## src/rtl/cmp_req_master_pkg.sv

```systemverilog
`default_nettype none
// ============================================================================
//  Module      : cmp_req_pkg
//  Description : Shared types and constants for the comparator request
//                master: FSM state encoding, response result codes,
//                statistics counter width and the flag-to-code encoder.
//  Revision    : 1.0 - initial release
// ============================================================================
package cmp_req_pkg;

    typedef enum logic [1:0] {
        ST_IDLE  = 2'd0,
        ST_ISSUE = 2'd1,
        ST_WAIT  = 2'd2,
        ST_RESP  = 2'd3
    } state_t;

    localparam logic [1:0] RES_EQ  = 2'b00;
    localparam logic [1:0] RES_LT  = 2'b01;
    localparam logic [1:0] RES_GT  = 2'b10;
    localparam logic [1:0] RES_ERR = 2'b11;

    localparam int STAT_W = 16;

    // Only a clean one-hot flag set is trusted; anything else is an error.
    function automatic logic [1:0] encode_flags(input logic gt,
                                                input logic lt,
                                                input logic eq);
        logic [1:0] code;
        case ({gt, lt, eq})
            3'b100:  code = RES_GT;
            3'b010:  code = RES_LT;
            3'b001:  code = RES_EQ;
            default: code = RES_ERR;
        endcase
        return code;
    endfunction

endpackage
`default_nettype wire

```

## src/rtl/cmp_req_master_if.sv

```systemverilog
`default_nettype none
// ============================================================================
//  Module      : cmp_req_master_if
//  Description : Bundles the request channel, the comparator start/done
//                interface and the response channel of the comparator
//                request master. "master" is the view of the request master
//                itself; "slave" is the view of its environment (host plus
//                comparator).
//  Revision    : 1.0 - initial release
// ============================================================================
interface cmp_req_master_if #(
    parameter int DATA_W = 16,
    parameter int TAG_W  = 4
);
    logic              req_valid;
    logic              req_ready;
    logic [DATA_W-1:0] req_a;
    logic [DATA_W-1:0] req_b;
    logic [TAG_W-1:0]  req_tag;

    logic              cmp_start;
    logic [DATA_W-1:0] cmp_ain;
    logic [DATA_W-1:0] cmp_bin;
    logic              cmp_greater;
    logic              cmp_less;
    logic              cmp_equal;
    logic              cmp_done;

    logic              rsp_valid;
    logic              rsp_ready;
    logic [1:0]        rsp_code;
    logic [TAG_W-1:0]  rsp_tag;

    modport master (
        input  req_valid, req_a, req_b, req_tag,
        input  cmp_greater, cmp_less, cmp_equal, cmp_done,
        input  rsp_ready,
        output req_ready, cmp_start, cmp_ain, cmp_bin,
        output rsp_valid, rsp_code, rsp_tag
    );

    modport slave (
        output req_valid, req_a, req_b, req_tag,
        output cmp_greater, cmp_less, cmp_equal, cmp_done,
        output rsp_ready,
        input  req_ready, cmp_start, cmp_ain, cmp_bin,
        input  rsp_valid, rsp_code, rsp_tag
    );

endinterface
`default_nettype wire

```

## src/rtl/cmp_req_master_sat_counter.sv

```systemverilog
`default_nettype none
// ============================================================================
//  Module      : cmp_sat_counter
//  Description : Saturating up-counter with synchronous clear. Clear wins
//                over an increment in the same cycle; the count sticks at
//                all-ones.
//  Revision    : 1.0 - initial release
// ============================================================================
module cmp_sat_counter #(
    parameter int WIDTH = 16
) (
    input  wire logic             clk,
    input  wire logic             rst_n,
    input  wire logic             clr,
    input  wire logic             inc,
    output logic [WIDTH-1:0]      count
);

    // Count events, holding at the maximum value instead of wrapping.
    always_ff @(posedge clk or negedge rst_n) begin
        if (!rst_n) begin
            count <= '0;
        end else if (clr) begin
            count <= '0;
        end else if (inc && (count != {WIDTH{1'b1}})) begin
            count <= count + 1'b1;
        end
    end

endmodule
`default_nettype wire

```

## src/rtl/cmp_req_master.sv

```systemverilog
`default_nettype none
// ============================================================================
//  Module      : cmp_req_master
//  Description : Initiator for the comparator start/done interface. Accepts
//                an operand pair plus tag, fires one start pulse, waits for
//                done (bounded by TIMEOUT cycles), encodes the result flags
//                into a 2-bit code and returns it with the tag.
//                Optional statistics counters are enabled by defining
//                CMP_REQ_STATS_EN.
//  Revision    : 1.0 - initial release
// ============================================================================
module cmp_req_master
    import cmp_req_pkg::*;
#(
    parameter int DATA_W  = 16,
    parameter int TAG_W   = 4,
    parameter int TIMEOUT = 8
) (
    input  wire logic           clk,
    input  wire logic           rst_n,
    cmp_req_master_if.master    bus,
    output logic                timeout_sticky
`ifdef CMP_REQ_STATS_EN
    ,
    input  wire logic           stat_clr,
    output logic [STAT_W-1:0]   stat_gt,
    output logic [STAT_W-1:0]   stat_lt,
    output logic [STAT_W-1:0]   stat_eq,
    output logic [STAT_W-1:0]   stat_err
`endif
);

    // TIMEOUT >= 2, so the counter is at least one bit wide.
    localparam int               CNT_W    = $clog2(TIMEOUT);
    localparam logic [CNT_W-1:0] CNT_LAST = CNT_W'(TIMEOUT - 1);

    state_t            state;
    state_t            state_nx;
    logic [CNT_W-1:0]  cnt;
    logic              start;
    logic [DATA_W-1:0] ain;
    logic [DATA_W-1:0] bin;
    logic [TAG_W-1:0]  tag;
    logic [1:0]        code;
    logic              sticky;

    logic              accept;
    logic              wait_done;
    logic              wait_expired;
    logic              wait_exit;
    logic [1:0]        code_nx;

    // State register.
    always_ff @(posedge clk or negedge rst_n) begin
        if (!rst_n) begin
            state <= ST_IDLE;
        end else begin
            state <= state_nx;
        end
    end

    // Next-state logic and the decoded events that drive the datapath.
    always_comb begin
        state_nx     = state;
        accept       = 1'b0;
        wait_done    = 1'b0;
        wait_expired = 1'b0;
        code_nx      = RES_ERR;
        case (state)
            ST_IDLE: begin
                if (bus.req_valid) begin
                    accept   = 1'b1;
                    state_nx = ST_ISSUE;
                end
            end
            ST_ISSUE: begin
                state_nx = ST_WAIT;
            end
            ST_WAIT: begin
                // Done takes priority over an expiring counter.
                if (bus.cmp_done) begin
                    wait_done = 1'b1;
                    code_nx   = encode_flags(bus.cmp_greater, bus.cmp_less,
                                             bus.cmp_equal);
                    state_nx  = ST_RESP;
                end else if (cnt == CNT_LAST) begin
                    wait_expired = 1'b1;
                    state_nx     = ST_RESP;
                end
            end
            ST_RESP: begin
                if (bus.rsp_ready) begin
                    state_nx = ST_IDLE;
                end
            end
            default: begin
                state_nx = ST_IDLE;
            end
        endcase
    end

    assign wait_exit = wait_done | wait_expired;

    // Datapath: operand/tag capture, start pulse, wait counter, result code.
    always_ff @(posedge clk or negedge rst_n) begin
        if (!rst_n) begin
            start  <= 1'b0;
            ain    <= '0;
            bin    <= '0;
            tag    <= '0;
            cnt    <= '0;
            code   <= RES_EQ;
            sticky <= 1'b0;
        end else begin
            // High only in the ISSUE cycle that follows acceptance.
            start <= accept;
            if (accept) begin
                ain <= bus.req_a;
                bin <= bus.req_b;
                tag <= bus.req_tag;
            end
            if (state == ST_ISSUE) begin
                cnt <= '0;
            end else if ((state == ST_WAIT) && !wait_exit) begin
                cnt <= cnt + 1'b1;
            end
            if (wait_exit) begin
                code <= code_nx;
            end
            if (wait_expired) begin
                sticky <= 1'b1;
            end
        end
    end

    assign bus.req_ready  = (state == ST_IDLE);
    assign bus.rsp_valid  = (state == ST_RESP);
    assign bus.cmp_start  = start;
    assign bus.cmp_ain    = ain;
    assign bus.cmp_bin    = bin;
    assign bus.rsp_code   = code;
    assign bus.rsp_tag    = tag;
    assign timeout_sticky = sticky;

`ifdef CMP_REQ_STATS_EN
    // One increment per RESP entry, steered by the code being latched.
    logic inc_gt;
    logic inc_lt;
    logic inc_eq;
    logic inc_err;

    assign inc_gt  = wait_exit && (code_nx == RES_GT);
    assign inc_lt  = wait_exit && (code_nx == RES_LT);
    assign inc_eq  = wait_exit && (code_nx == RES_EQ);
    assign inc_err = wait_exit && (code_nx == RES_ERR);

    cmp_sat_counter #(.WIDTH(STAT_W)) u_stat_gt (
        .clk   (clk),
        .rst_n (rst_n),
        .clr   (stat_clr),
        .inc   (inc_gt),
        .count (stat_gt)
    );

    cmp_sat_counter #(.WIDTH(STAT_W)) u_stat_lt (
        .clk   (clk),
        .rst_n (rst_n),
        .clr   (stat_clr),
        .inc   (inc_lt),
        .count (stat_lt)
    );

    cmp_sat_counter #(.WIDTH(STAT_W)) u_stat_eq (
        .clk   (clk),
        .rst_n (rst_n),
        .clr   (stat_clr),
        .inc   (inc_eq),
        .count (stat_eq)
    );

    cmp_sat_counter #(.WIDTH(STAT_W)) u_stat_err (
        .clk   (clk),
        .rst_n (rst_n),
        .clr   (stat_clr),
        .inc   (inc_err),
        .count (stat_err)
    );
`endif

endmodule
`default_nettype wire

```

## src/flat_wrapper.sv

```systemverilog
// flat-port wrapper written by rule: the top's interface ports become plain ports
module cmp_req_master_flat import cmp_req_pkg::*;
#(
    parameter int DATA_W  = 16,
    parameter int TAG_W   = 4,
    parameter int TIMEOUT = 8
)
  (clk, rst_n, timeout_sticky, bus_req_valid, bus_req_a, bus_req_b, bus_req_tag, bus_cmp_greater, bus_cmp_less, bus_cmp_equal, bus_cmp_done, bus_rsp_ready, bus_req_ready, bus_cmp_start, bus_cmp_ain, bus_cmp_bin, bus_rsp_valid, bus_rsp_code, bus_rsp_tag);
  cmp_req_master_if #(.DATA_W(DATA_W), .TAG_W(TAG_W)) bus_i ();
  input  wire logic clk;
  input  wire logic rst_n;
  output logic timeout_sticky;
  input wire logic [$bits(bus_i.req_valid)-1:0] bus_req_valid;
  input wire logic [$bits(bus_i.req_a)-1:0] bus_req_a;
  input wire logic [$bits(bus_i.req_b)-1:0] bus_req_b;
  input wire logic [$bits(bus_i.req_tag)-1:0] bus_req_tag;
  input wire logic [$bits(bus_i.cmp_greater)-1:0] bus_cmp_greater;
  input wire logic [$bits(bus_i.cmp_less)-1:0] bus_cmp_less;
  input wire logic [$bits(bus_i.cmp_equal)-1:0] bus_cmp_equal;
  input wire logic [$bits(bus_i.cmp_done)-1:0] bus_cmp_done;
  input wire logic [$bits(bus_i.rsp_ready)-1:0] bus_rsp_ready;
  output wire logic [$bits(bus_i.req_ready)-1:0] bus_req_ready;
  output wire logic [$bits(bus_i.cmp_start)-1:0] bus_cmp_start;
  output wire logic [$bits(bus_i.cmp_ain)-1:0] bus_cmp_ain;
  output wire logic [$bits(bus_i.cmp_bin)-1:0] bus_cmp_bin;
  output wire logic [$bits(bus_i.rsp_valid)-1:0] bus_rsp_valid;
  output wire logic [$bits(bus_i.rsp_code)-1:0] bus_rsp_code;
  output wire logic [$bits(bus_i.rsp_tag)-1:0] bus_rsp_tag;
  assign bus_i.req_valid = bus_req_valid;
  assign bus_i.req_a = bus_req_a;
  assign bus_i.req_b = bus_req_b;
  assign bus_i.req_tag = bus_req_tag;
  assign bus_i.cmp_greater = bus_cmp_greater;
  assign bus_i.cmp_less = bus_cmp_less;
  assign bus_i.cmp_equal = bus_cmp_equal;
  assign bus_i.cmp_done = bus_cmp_done;
  assign bus_i.rsp_ready = bus_rsp_ready;
  assign bus_req_ready = bus_i.req_ready;
  assign bus_cmp_start = bus_i.cmp_start;
  assign bus_cmp_ain = bus_i.cmp_ain;
  assign bus_cmp_bin = bus_i.cmp_bin;
  assign bus_rsp_valid = bus_i.rsp_valid;
  assign bus_rsp_code = bus_i.rsp_code;
  assign bus_rsp_tag = bus_i.rsp_tag;
  cmp_req_master #(.DATA_W(DATA_W), .TAG_W(TAG_W), .TIMEOUT(TIMEOUT)) u_core (.clk(clk), .rst_n(rst_n), .bus(bus_i), .timeout_sticky(timeout_sticky));
endmodule
```

## config.mk

```make
export PLATFORM = asap7
export DESIGN_NAME = cmp_req_master_flat
export DESIGN_NICKNAME = d
export VERILOG_FILES = /design/src/rtl/cmp_req_master_pkg.sv /design/src/rtl/cmp_req_master_if.sv /design/src/rtl/cmp_req_master_sat_counter.sv /design/src/rtl/cmp_req_master.sv /design/src/flat_wrapper.sv
export SDC_FILE = /design/constraint.sdc
export NUM_CORES = 1
export LEC_CHECK = 0
export BUFFER_PORTS_ARGS = -buffer_cell BUFx3_ASAP7_75t_R
export CORE_ASPECT_RATIO = 1.2
export CORE_MARGIN = 3
export CORE_UTILIZATION = 50
export CORNER = TC
export DETAILED_ROUTE_END_ITERATION = 8
export GPL_TIMING_DRIVEN = 0
export PLACE_DENSITY = 0.81
export SKIP_LAST_GASP = 1
export SLEW_MARGIN = 5
export SYNTH_ARGS = -nofsm -noshare
export SYNTH_HDL_FRONTEND = slang
export SYNTH_SLANG_ARGS = --single-unit
```

## constraint.sdc

```tcl
# times in ps, capacitances in fF
create_clock -name clk -period 258 [get_ports clk]
set_input_delay 12.9 -clock clk [delete_from_list [all_inputs] [get_ports clk]]
set_output_delay 12.9 -clock clk [all_outputs]
set_load 2 [all_outputs]
```

==> summary.txt, run 1 <==
Run
  • Reported max-cap violation count: 0

Worst hold path
  • Start point of the worst min-delay path: bus_req_b[7]
  • Cell count of the worst hold path: 4
  • Hold crit path type: input port to flop

Logic synthesis
  • Top FF cell, synth: DFFASRHQNx1_ASAP7_75t_R
  • Share of async-settable or async-resettable flops after synthesis: 100%
  • Unique cell type count in the Yosys netlist: 24
  • Synth Cell Area: 29.7 sq um
  • Yosys Warn Count: 1
  • Number of synthesized register bits: 45
  • Post-synthesis average cell area: 0.148 sq um
  • Post-synthesis instance total: 201
  • Largest cells by area after synthesis: DFFASRHQNx1_ASAP7_75t_R (57%), AND2x2_ASAP7_75t_R (10%), AO21x1_ASAP7_75t_R (8.0%), INVx1_ASAP7_75t_R (6.6%), AO21x2_ASAP7_75t_R (3.4%)
  • Most common library cells after synthesis: DFFASRHQNx1_ASAP7_75t_R (45), INVx1_ASAP7_75t_R (45), AND2x2_ASAP7_75t_R (35)
  • Top-area cell type share of the netlist area: 57.4%
  • Register area share after synthesis: 57.4%
  • Library cell with the largest summed area after synthesis: DFFASRHQNx1_ASAP7_75t_R

Timing
  • Minimum period implied by the final worst setup slack: 231 ps
  • Final Cycle Share: 89.5%
  • Number of pins exceeding their max-slew limit in the final report: 0
  • Upper clock frequency limit: 4330 MHz
  • Slew Limit Headroom: 38.6%
  • Count of final setup violators: 0
  • Slew at the pin closest to its max-slew limit: 196 ps
  • RSZ-0062 raised after global routing: false
  • Final-layout setup total negative slack: 0 ps
  • Worst clock skew: 3.46 ps
  • Hold violation total from the final report: 0

GRT
  • Global-route wire length before repair: 1.21 mm
  • Vias in the first global route: 2371
  • Tot GR Track Use: 5.14%
  • Final global-route overflow total: 0
  • Pin count of the biggest net entering global routing: 46

Critical path
  • Number of stages on the worst setup path: 3
  • Worst r2r path cells: 7
  • Origin of the worst setup path: u_core.state[1]
  • Bufs and invs on worst path: 2
  • Critical path class: flop to output port
  • Ordered cell list for the critical path: BUFx3, AND2x2, BUFx3
  • Largest stage delay on the critical path: 79 ps
  • Most common cell type on the critical path: BUFx3_ASAP7_75t_R
  • Data required time of the critical path: 245 ps
  • Critical Path Fanout Max: 10
  • Startpoint Class: flop
  • Kind of capture point of the worst setup path: output port
  • Worst R2R Start: u_core.state[0]
  • CP Data Arrival Time: 218 ps
  • Cell type of the slowest stage on the worst timing path: DFFASRHQNx1_ASAP7_75t_R
  • Top delay family on crit path: flip-flops

Detailed routing
  • Number of search-and-repair iterations in the first detailed-routing pass: 2
  • Detailed-routed wire length on M4: 135 microns
  • M2 Routed Length: 237 microns
  • Total Wirelength: 818 microns
  • Number of DRC markers in iteration 0: 73
  • Post-route DRC violation count: 0
  • Routed length per instance: 1.79 microns
  • Number of vias after detailed routing: 2402
  • Remaining antenna violation count after routing: 0
  • Via/cell ratio: 5.26
  • WL M3: 360 microns

Layout
  • Post-layout net count: 440
  • Fill cell instance count of the final layout: 266
  • Area growth, synth to finish: 54.2%
  • Inserted Diodes: 0
  • Share of layout cells above drive strength 1: 54.9%

CTS
  • Clock buffer depth: 2
  • Clock net sink count: 45
  • Library cell used as clock root buffer: BUFx2_ASAP7_75t_R
  • H-tree depth: 2
  • TritonCTS clock tree: done
  • Cts bufs inserted: 5
  • Clock transition time at the flip-flop clock pins of the worst setup and hold paths: 41 ps
  • Clock Latency Late Sink: 53 ps

Power and ir drop
  • Share of total power in the clock network: 10.5%
  • Pleak: 35.5 nW
  • Sequential Power Share: 37.3%
  • P_int: 0.636 mW
  • Reported net switching power: 0.341 mW
  • Net switching fraction of the power: 34.9%
  • Peak supply drop: 4.29 mV
  • Total power divided by cell area: 21300 nW/um^2
  • Post-layout total power: 0.977 mW
  • Combinational fraction of design power: 52.2%

Place
  • RD Place Congestion: 0.530
  • Number of buffers added on ports: 85
  • Detailed placer's ending HPWL: 628 microns

Die
  • FP Rows: 30
  • Die boundary width: 13.0 microns
  • Standard cell core area: 56.4 sq um
  • Boundary pin count: 86
  • Die Height: 14.4 microns
  • Total die area: 188 sq um
  • Starting density of the core: 52.6%

Run status
  • Run status: complete, no violations
==> state kept, by name, summed over array words and instances, names as in the netlist <==
| register | flops |
|---|---|
| u_core.bus.cmp_ain | 16 |
| u_core.cnt | 3 |
| u_core.bus.cmp_start | 1 |
| u_core.timeout_sticky | 1 |
| u_core.state | 2 |
| u_core.bus.cmp_bin | 16 |
| u_core.bus.rsp_tag | 4 |
| u_core.bus.rsp_code | 2 |
==> what timing repair did <==
item                      in CTS  in global routing
gates resized for setup        0                  0
hold buffers                  48                 11
setup buffers                  0                  0
hold endpoints to repair      86                 11
==> layout make-up <==
cell class              count  area [sq um]  area share (%)
plain buffers               9         0.977            2.13
clock inverters             1        0.0729           0.159
tie cells                  45          1.97            4.30
inverters                  46          2.03            4.43
clock buffers               7         0.612            1.34
multi-input cells         100          9.59            20.9
well taps                  60          1.75            3.82
flip-flops and latches     45          17.1            37.2
repair buffers            144          11.7            25.6
==> power groups by stage <==
stage | clock network (mW) | logic (mW) | registers [mW]
after CTS | 0.105 | 0.515 | 0.365
after floorplan | 0 | 0.302 | 0.368
final | 0.103 | 0.510 | 0.364
after global routing | 0.110 | 0.540 | 0.369
after detailed placement | 0 | 0.488 | 0.372
after global placement | 0 | 0.485 | 0.371
==> cell usage in the layout, fill, tap and decap left out <==
master / netlist / final
AND2x2_ASAP7_75t_R: 35 / 35
AOI21x1_ASAP7_75t_R: 1 / 1
OA211x2_ASAP7_75t_R: 1 / 1
OR2x2_ASAP7_75t_R: 3 / 3
BUFx2_ASAP7_75t_R: 3 / 68
INVx3_ASAP7_75t_R: 0 / 1
BUFx8_ASAP7_75t_R: 0 / 1
AO21x1_ASAP7_75t_R: 27 / 27
INVx1_ASAP7_75t_R: 45 / 45
OA21x2_ASAP7_75t_R: 4 / 4
BUFx6f_ASAP7_75t_R: 4 / 4
OR5x1_ASAP7_75t_R: 2 / 2
OR3x1_ASAP7_75t_R: 3 / 3
BUFx3_ASAP7_75t_R: 2 / 87
NAND3x2_ASAP7_75t_R: 1 / 1
INVx2_ASAP7_75t_R: 1 / 1
OR4x1_ASAP7_75t_R: 1 / 1
OAI21x1_ASAP7_75t_R: 3 / 3
TIEHIx1_ASAP7_75t_R: 1 / 45
NOR2x1_ASAP7_75t_R: 1 / 1
NOR3x1_ASAP7_75t_R: 1 / 1
AO21x2_ASAP7_75t_R: 10 / 10
AND3x1_ASAP7_75t_R: 3 / 3
XNOR2x2_ASAP7_75t_R: 2 / 2
DFFASRHQNx1_ASAP7_75t_R: 45 / 45
NAND2x1_ASAP7_75t_R: 2 / 2
==> per-stage QoR <==
stage	util [%]	setup slack [ps]	hold slack, ps	cells	cell area (sq um)
after floorplan	-	47.1	-8.26	245	31.6
after global placement	72.3	35.5	26.0	390	40.8
after detailed placement	72.3	32.7	26.6	390	40.8
after CTS	79.7	24.5	0.0829	446	45.0
after global routing	81.2	18.0	0.0892	457	45.8
final	81.2	27.1	2.64	457	45.8
==> routing by layer <==
| metal | share of wire [%] | GRT usage [%] | vias to the layer above |
|---|---|---|---|
| M1 | - | - | 953 |
| M2 | 29 | 8.77 | 1238 |
| M3 | 44 | 9.57 | 159 |
| M4 | 17 | 4.02 | 52 |
| M5 | 10 | 3.14 | 0 |
| M6 | 0 | 0 | 0 |
| M7 | 0 | 0 | - |
==> path summary, 6_finish.rpt <==
path,to,slack (ps)
setup reg to reg,u_core.bus.cmp_ain[10],29
hold reg to reg,u_core.bus.cmp_bin[3],68
hold / removal,u_core.bus.cmp_bin[7],3
min in group asynchronous,u_core.bus.cmp_ain[0],19
setup / recovery,bus_req_ready,27
max in group asynchronous,u_core.bus.cmp_bin[5],197
==> worst min-delay path, stage by stage <==
cell and delay [ps]:
BUFx2_ASAP7_75t_R 15, BUFx3_ASAP7_75t_R 16, AND2x2_ASAP7_75t_R 18, AO21x1_ASAP7_75t_R 18
==> kinds of logic (layout without fill, tap and decap cells) <==
logic type | after synthesis | in the layout | synth area share [%]
buffers and inverters | 55 | 207 | 10.1
other | 1 | 45 | 0.147
AND/OR/NAND/NOR | 52 | 52 | 16.5
AO/OA/AOI/OAI | 46 | 46 | 14.7
XOR/XNOR | 2 | 2 | 1.08
flip-flops | 45 | 45 | 57.4
(Power assumes the default switching activity.)
==> run 2, diff against run 1 <==
--- a/config.mk
+++ b/config.mk
@@ -8,13 +8,14 @@
 export BUFFER_PORTS_ARGS = -buffer_cell BUFx3_ASAP7_75t_R
 export CORE_ASPECT_RATIO = 1.2
 export CORE_MARGIN = 3
-export CORE_UTILIZATION = 50
+export CORE_UTILIZATION = 45
 export CORNER = TC
 export DETAILED_ROUTE_END_ITERATION = 8
 export GPL_TIMING_DRIVEN = 0
-export PLACE_DENSITY = 0.81
+export PLACE_DENSITY = 0.77
 export SKIP_LAST_GASP = 1
 export SLEW_MARGIN = 5
 export SYNTH_ARGS = -nofsm -noshare
 export SYNTH_HDL_FRONTEND = slang
 export SYNTH_SLANG_ARGS = --single-unit
+export TNS_END_PERCENT = 30
==> constraint.sdc (replaced) <==
# times in ps, capacitances in fF
create_clock -name clk -period 190 [get_ports clk]
set_input_delay 9.5 -clock clk [delete_from_list [all_inputs] [get_ports clk]]
set_output_delay 9.5 -clock clk [all_outputs]
set_load 2 [all_outputs]
==> run 2 against run 1 <==
Compared with the run above: the flow now finishes with violations (negative setup slack); first-iteration DRC count up 2.7%; via count up 9.6%; sequential share of layout area fell by 2.8 points; global-route usage is 0.17 points higher; clock-buffer cell count unchanged; die area increased by 6.2%; total power grew 44%; critical path type is now flop to flop.
==> summary.txt, run 2 (synthesis gave the netlist of run 1 again) <==
Detailed routing
  • Post-route DRC violation count: 0
  • Number of DRC markers in iteration 0: 75
  • Total Wirelength: 893 microns
  • Via/cell ratio: 5.42
  • Number of vias after detailed routing: 2633
  • Routed length per instance: 1.84 microns
  • Number of search-and-repair iterations in the first detailed-routing pass: 2
  • Remaining antenna violation count after routing: 0

Timing
  • Upper clock frequency limit: 4520 MHz
  • Hold violation total from the final report: 0
  • Slew Limit Headroom: 36.1%
  • Worst Setup Slack, final: -31.3 ps
  • Worst clock skew: 4.74 ps
  • Slew at the pin closest to its max-slew limit: 204 ps
  • RSZ-0062 raised after global routing: true
  • Worst hold-check slack: 3.46 ps
  • Final Cycle Share: 116%
  • Number of pins exceeding their max-slew limit in the final report: 0
  • Minimum period implied by the final worst setup slack: 221 ps
  • Count of final setup violators: 46
  • Final-layout setup total negative slack: -970 ps

Place
  • Pre-CTS worst setup slack: -36.7 ps
  • RD Place Congestion: 0.538
  • Number of buffers added on ports: 85
  • Detailed placer's ending HPWL: 630 microns

GRT
  • M3 Use GR: 9.94%
  • Pin count of the biggest net entering global routing: 46
  • Vias in the first global route: 2522
  • M2 track demand over resource in global routing: 9.40%
  • Tot GR Track Use: 5.31%
  • Global-route wire length before repair: 1.34 mm
  • GRT M4 Usage: 3.30%
  • Busiest metal layer after global routing: M3
  • Final global-route overflow total: 0

Layout
  • Top library cells by usage in the layout, fill and taps aside: BUFx3_ASAP7_75t_R (95), BUFx2_ASAP7_75t_R (80), DFFASRHQNx1_ASAP7_75t_R (45), TIEHIx1_ASAP7_75t_R (45), INVx1_ASAP7_75t_R (43)
  • Fill cell instance count of the final layout: 307
  • Leading cell type in the layout, fill and taps excluded: BUFx3_ASAP7_75t_R
  • Share of layout cells above drive strength 1: 58.3%
  • Area of the multi-input gates: 10.4 sq um
  • Inserted Diodes: 0
  • Area of all sequential standard cells: 17.1 sq um
  • Area growth, synth to finish: 66.8%
  • Post-layout net count: 466

CTS
  • Clock transition time at the flip-flop clock pins of the worst setup and hold paths: 37 ps
  • H-tree depth: 2
  • Library cell used as clock root buffer: BUFx2_ASAP7_75t_R
  • Clock buffer depth: 2
  • Clock Latency Late Sink: 54 ps
  • Clock net sink count: 45
  • TritonCTS clock tree: done
  • Cts bufs inserted: 5

Critical path
  • Critical path class: flop to flop
  • Worst R2R Start: u_core.state[1]
  • Kind of capture point of the worst setup path: flop
  • Origin of the worst setup path: u_core.state[1]
  • CP Data Arrival Time: 278 ps
  • Critical Path Fanout Max: 6
  • Startpoint Class: flop
  • Data required time of the critical path: 247 ps

Die
  • Die boundary width: 13.4 microns
  • Die Height: 14.9 microns
  • Starting density of the core: 46.8%
  • Total die area: 200 sq um
  • Standard cell core area: 63.5 sq um
  • FP Rows: 32
  • Boundary pin count: 86

Run status
  • Violated checks: negative setup slack
  • Run status: finished, violations left

Power and ir drop
  • Pleak: 42.0 nW
  • Total power divided by cell area: 28400 nW/um^2
  • Peak supply drop: 6.50 mV

Run
  • Reported max-cap violation count: 0

Worst hold path
  • Start point of the worst min-delay path: bus_req_b[4]
  • Hold crit path type: input port to flop
[run 2: cell count changes in the layout (fill, tap and decap cells not counted), sizes merged]
| cell | previous run | this run |
|---|---|---|
| BUF | 160 | 186 |
| INV | 47 | 46 |
[run 2: layer usage]
| layer | routed length (microns) | share of wire, % |
|---|---|---|
| M7 | 0 | 0 |
| M6 | 0 | 0 |
| M5 | 94 | 11 |
| M4 | 119 | 13 |
| M3 | 412 | 46 |
| M2 | 266 | 30 |
[run 2: what timing repair did]
action                                  4_1_cts  5_1_grt
hold buffers                                 60       13
endpoints found under the hold margin        87       13
endpoints found under the setup margin       44       46
gates cloned                                  1        0
setup buffers                                 9        2
pin swaps                                     5        5
resized for setup                            12        7
[run 2: stage by stage]
step | total power, mW | util, % | area (sq um) | instances
final | 1.41 | 78.1 | 49.5 | 486
after global routing | 1.47 | 78.1 | 49.5 | 486
after CTS | 1.40 | 75.7 | 48.0 | 471
after detailed placement | 1.18 | 65.3 | 41.5 | 394
after global placement | 1.17 | 65.3 | 41.5 | 394
after floorplan | 0.918 | - | 32.1 | 245
[run 2: report_power, final]
part,total (mW),internal [mW],leakage (nW),switching (mW)
clock network,0.133,0.0497,0.648,0.0829
registers,0.496,0.445,7.59,0.0516
logic,0.780,0.428,33.7,0.352
[run 2: path summary, 6_finish.rpt]
check,end,slack [ps],cells past startpoint
max reg2reg,u_core.cnt[0],-31,5
max in group asynchronous,u_core.bus.rsp_tag[3],127,3
min,u_core.bus.cmp_bin[4],3,4
max,u_core.cnt[0],-31,5
min in group asynchronous,u_core.bus.rsp_tag[2],11,3
min reg2reg,u_core.timeout_sticky,67,2
[run 2: area by class of cell]
class | instances | share of cell area (%)
multi-input combinational | 100 | 20.9
sequential | 45 | 34.4
tap | 64 | 3.77
inverter | 46 | 4.15
timing repair buffer | 170 | 28.9
buffer | 9 | 2.62
tie | 45 | 3.97
clock buffer | 7 | 1.24
[run 2: worst max-delay path, cell delays in order (launching register included)]
cell and delay (ps):
DFFASRHQNx1_ASAP7_75t_R 82, BUFx6f_ASAP7_75t_R 31, OR3x1_ASAP7_75t_R 40, BUFx3_ASAP7_75t_R 24
OR3x1_ASAP7_75t_R 28, AND3x1_ASAP7_75t_R 16
==> run 3, diff against run 2 <==
--- a/config.mk
+++ b/config.mk
@@ -6,13 +6,16 @@
 export NUM_CORES = 1
 export LEC_CHECK = 0
 export BUFFER_PORTS_ARGS = -buffer_cell BUFx3_ASAP7_75t_R
+export CELL_PAD_IN_SITES_DETAIL_PLACEMENT = 1
+export CELL_PAD_IN_SITES_GLOBAL_PLACEMENT = 1
 export CORE_ASPECT_RATIO = 1.2
 export CORE_MARGIN = 3
-export CORE_UTILIZATION = 45
+export CORE_UTILIZATION = 35
 export CORNER = TC
 export DETAILED_ROUTE_END_ITERATION = 8
 export GPL_TIMING_DRIVEN = 0
-export PLACE_DENSITY = 0.77
+export PLACE_DENSITY_LB_ADDON = 0.25
+export REMOVE_ABC_BUFFERS = 1
 export SKIP_LAST_GASP = 1
 export SLEW_MARGIN = 5
 export SYNTH_ARGS = -nofsm -noshare
==> run 3 against run 2 <==
Compared with the run above: the run still ends with negative setup slack unresolved; final area is 0.35% higher; non-clock buffer count is 2 lower; setup slack worse by 2.1 ps; global-route usage is 0.32 points lower; clock skew is 0.61 ps higher; core utilization is 17 points lower; die area is 16% higher; sequential share of layout area is 0.12 points lower; final cell count is 2.3% higher; sequential cell count stayed put; worst hold slack better by 0.46 ps; largest power group unchanged; highest routed layer unchanged.
==> summary.txt, run 3 (synthesis gave the netlist of run 1 again) <==
Run status
  • Run status: finished, violations left
  • Violated checks: negative setup slack

Detailed routing
  • Number of DRC markers in iteration 0: 48
  • Total Wirelength: 1.05 mm
  • Remaining antenna violation count after routing: 0
  • Post-route DRC violation count: 0
  • Routed length per instance: 2.11 microns
  • Number of vias after detailed routing: 2672
  • Number of search-and-repair iterations in the first detailed-routing pass: 3
  • Via/cell ratio: 5.38

Critical path
  • CP Data Arrival Time: 260 ps
  • Critical path class: flop to flop
  • Cell type of the slowest stage on the worst timing path: DFFASRHQNx1_ASAP7_75t_R
  • Reg-to-Reg End: u_core.cnt[2]
  • Largest stage delay on the critical path: 72 ps
  • Kind of capture point of the worst setup path: flop
  • Critical Path Fanout Max: 4
  • Bufs and invs on worst path: 2
  • Worst R2R Start: u_core.state[1]
  • Top delay family on crit path: simple AND/OR/NAND/NOR gates
  • Ordered cell list for the critical path: BUFx6f, BUFx6f, OR3x1, OR3x1, NAND2x1
  • Data required time of the critical path: 227 ps
  • R2R Setup Slk: -33 ps
  • Worst r2r path cells: 5
  • Startpoint Class: flop

Layout
  • Fill cell instance count of the final layout: 649
  • Leading cell type in the layout, fill and taps excluded: BUFx3_ASAP7_75t_R
  • Non-filler cells, final: 497
  • Post-route cell area: 49.7 sq um
  • Post-layout net count: 469
  • Top library cells by usage in the layout, fill and taps aside: BUFx3_ASAP7_75t_R (89), BUFx2_ASAP7_75t_R (83), DFFASRHQNx1_ASAP7_75t_R (45), TIEHIx1_ASAP7_75t_R (45), INVx1_ASAP7_75t_R (44)
  • Area growth, synth to finish: 67.4%
  • Inserted Diodes: 0
  • Post-route core utilization: 61.1%
  • Share of layout cells above drive strength 1: 58.4%

Timing
  • Slew Limit Headroom: 34.8%
  • Worst hold-check slack: 3.92 ps
  • Final Cycle Share: 118%
  • Minimum period implied by the final worst setup slack: 223 ps
  • RSZ-0062 raised after global routing: true
  • Upper clock frequency limit: 4480 MHz
  • Count of final setup violators: 46
  • Number of pins exceeding their max-slew limit in the final report: 0
  • Slew at the pin closest to its max-slew limit: 209 ps
  • Worst clock skew: 5.34 ps
  • Worst Setup Slack, final: -33.4 ps
  • Hold violation total from the final report: 0

Power and ir drop
  • Sequential Power Share: 34.8%
  • Pleak: 40.9 nW
  • Total power divided by cell area: 28500 nW/um^2
  • P_int: 0.914 mW
  • Net switching fraction of the power: 35.5%
  • Share of total power in the clock network: 9.5%
  • Combinational fraction of design power: 55.7%
  • Peak supply drop: 5.58 mV
  • Reported net switching power: 0.504 mW

CTS
  • TritonCTS clock tree: done
  • Clock transition time at the flip-flop clock pins of the worst setup and hold paths: 40 ps
  • Cts bufs inserted: 5
  • Clock net sink count: 45
  • Clock buffer depth: 2
  • Library cell used as clock root buffer: BUFx2_ASAP7_75t_R
  • Clock Latency Late Sink: 54 ps
  • H-tree depth: 2

GRT
  • Final global-route overflow total: 0
  • Tot GR Track Use: 4.99%
  • Global-route wire length before repair: 1.45 mm
  • Vias in the first global route: 2510
  • Pin count of the biggest net entering global routing: 46

Worst hold path
  • Start point of the worst min-delay path: bus_req_b[11]
  • Hold endpoint: u_core.bus.cmp_bin[11]
  • Cell count of the worst hold path: 4
  • Hold crit path type: input port to flop

Die
  • Standard cell core area: 81.4 sq um
  • Die boundary width: 14.4 microns
  • Die Height: 16.1 microns
  • FP Rows: 36
  • Starting density of the core: 36.5%
  • Boundary pin count: 86
  • Total die area: 232 sq um

Place
  • Total instance count after detailed placement: 393
  • Detailed placer's ending HPWL: 634 microns
  • Pre-CTS worst setup slack: -198 ps
  • Total placed instance area: 40.2 sq um
  • RD Place Congestion: 0.515
  • Number of buffers added on ports: 85

Run
  • Reported max-cap violation count: 0
## run 3: area by class of cell
type | instances | area (sq um) | area share (%)
tie | 45 | 1.97 | 3.96
clock buffer | 7 | 0.612 | 1.23
multi-input combinational | 101 | 10.2 | 20.6
sequential | 45 | 17.1 | 34.3
inverter | 46 | 2.10 | 4.22
timing repair buffer | 177 | 15.2 | 30.6
timing repair inverter | 4 | 0.408 | 0.821
tap | 72 | 2.10 | 4.22
## run 3: through the flow
stage,setup TNS (ps),total power [mW]
after floorplan,-4822,0.881
after global placement,-7475,1.14
after detailed placement,-7396,1.15
after CTS,-919,1.41
after global routing,-1291,1.48
final,-1086,1.42
## run 3: metal layers
metal  vias up  routed length [microns]  GRT usage (%)
M7           -                        0              0
M6           0                        0              0
M5           0                       78           2.51
M4          50                      120           3.15
M3         163                      498           9.48
M2        1448                      349           9.41
M1        1011                        -              -
## run 3: power groups by stage
stage | registers [mW] | clock network, mW | logic (mW)
after floorplan | 0.512 | 0 | 0.368
after global placement | 0.518 | 0 | 0.622
after detailed placement | 0.520 | 0 | 0.626
after CTS | 0.493 | 0.138 | 0.775
after global routing | 0.500 | 0.144 | 0.834
final | 0.494 | 0.135 | 0.789
## run 3: worst register-to-register path: stages (launching register included)
cell and delay, ps:
DFFASRHQNx1_ASAP7_75t_R 72, BUFx6f_ASAP7_75t_R 28, BUFx6f_ASAP7_75t_R 21, OR3x1_ASAP7_75t_R 39, OR3x1_ASAP7_75t_R 35, NAND2x1_ASAP7_75t_R 12
## run 3: what timing repair did
item,CTS,global route
resized for setup,27,4
endpoints found under the hold margin,88,16
setup endpoints to repair,46,45
gates cloned,6,1
pin swaps,5,3
setup buffers,11,2
hold buffers,61,16
## run 3: how the worst max path moves through the flow
stage | startpoint | to | slack (ps) | cells past startpoint
after floorplan | u_core.state[1] | u_core.bus.cmp_ain[10] | -130 | 4
after global placement | u_core.state[1] | u_core.bus.cmp_bin[1] | -199 | 4
after detailed placement | u_core.state[1] | u_core.bus.cmp_bin[1] | -198 | 4
after CTS | u_core.state[1] | bus_req_ready | -28 | 4
after global routing | u_core.state[1] | bus_req_ready | -37 | 4
final | u_core.state[1] | u_core.cnt[2] | -33 | 5
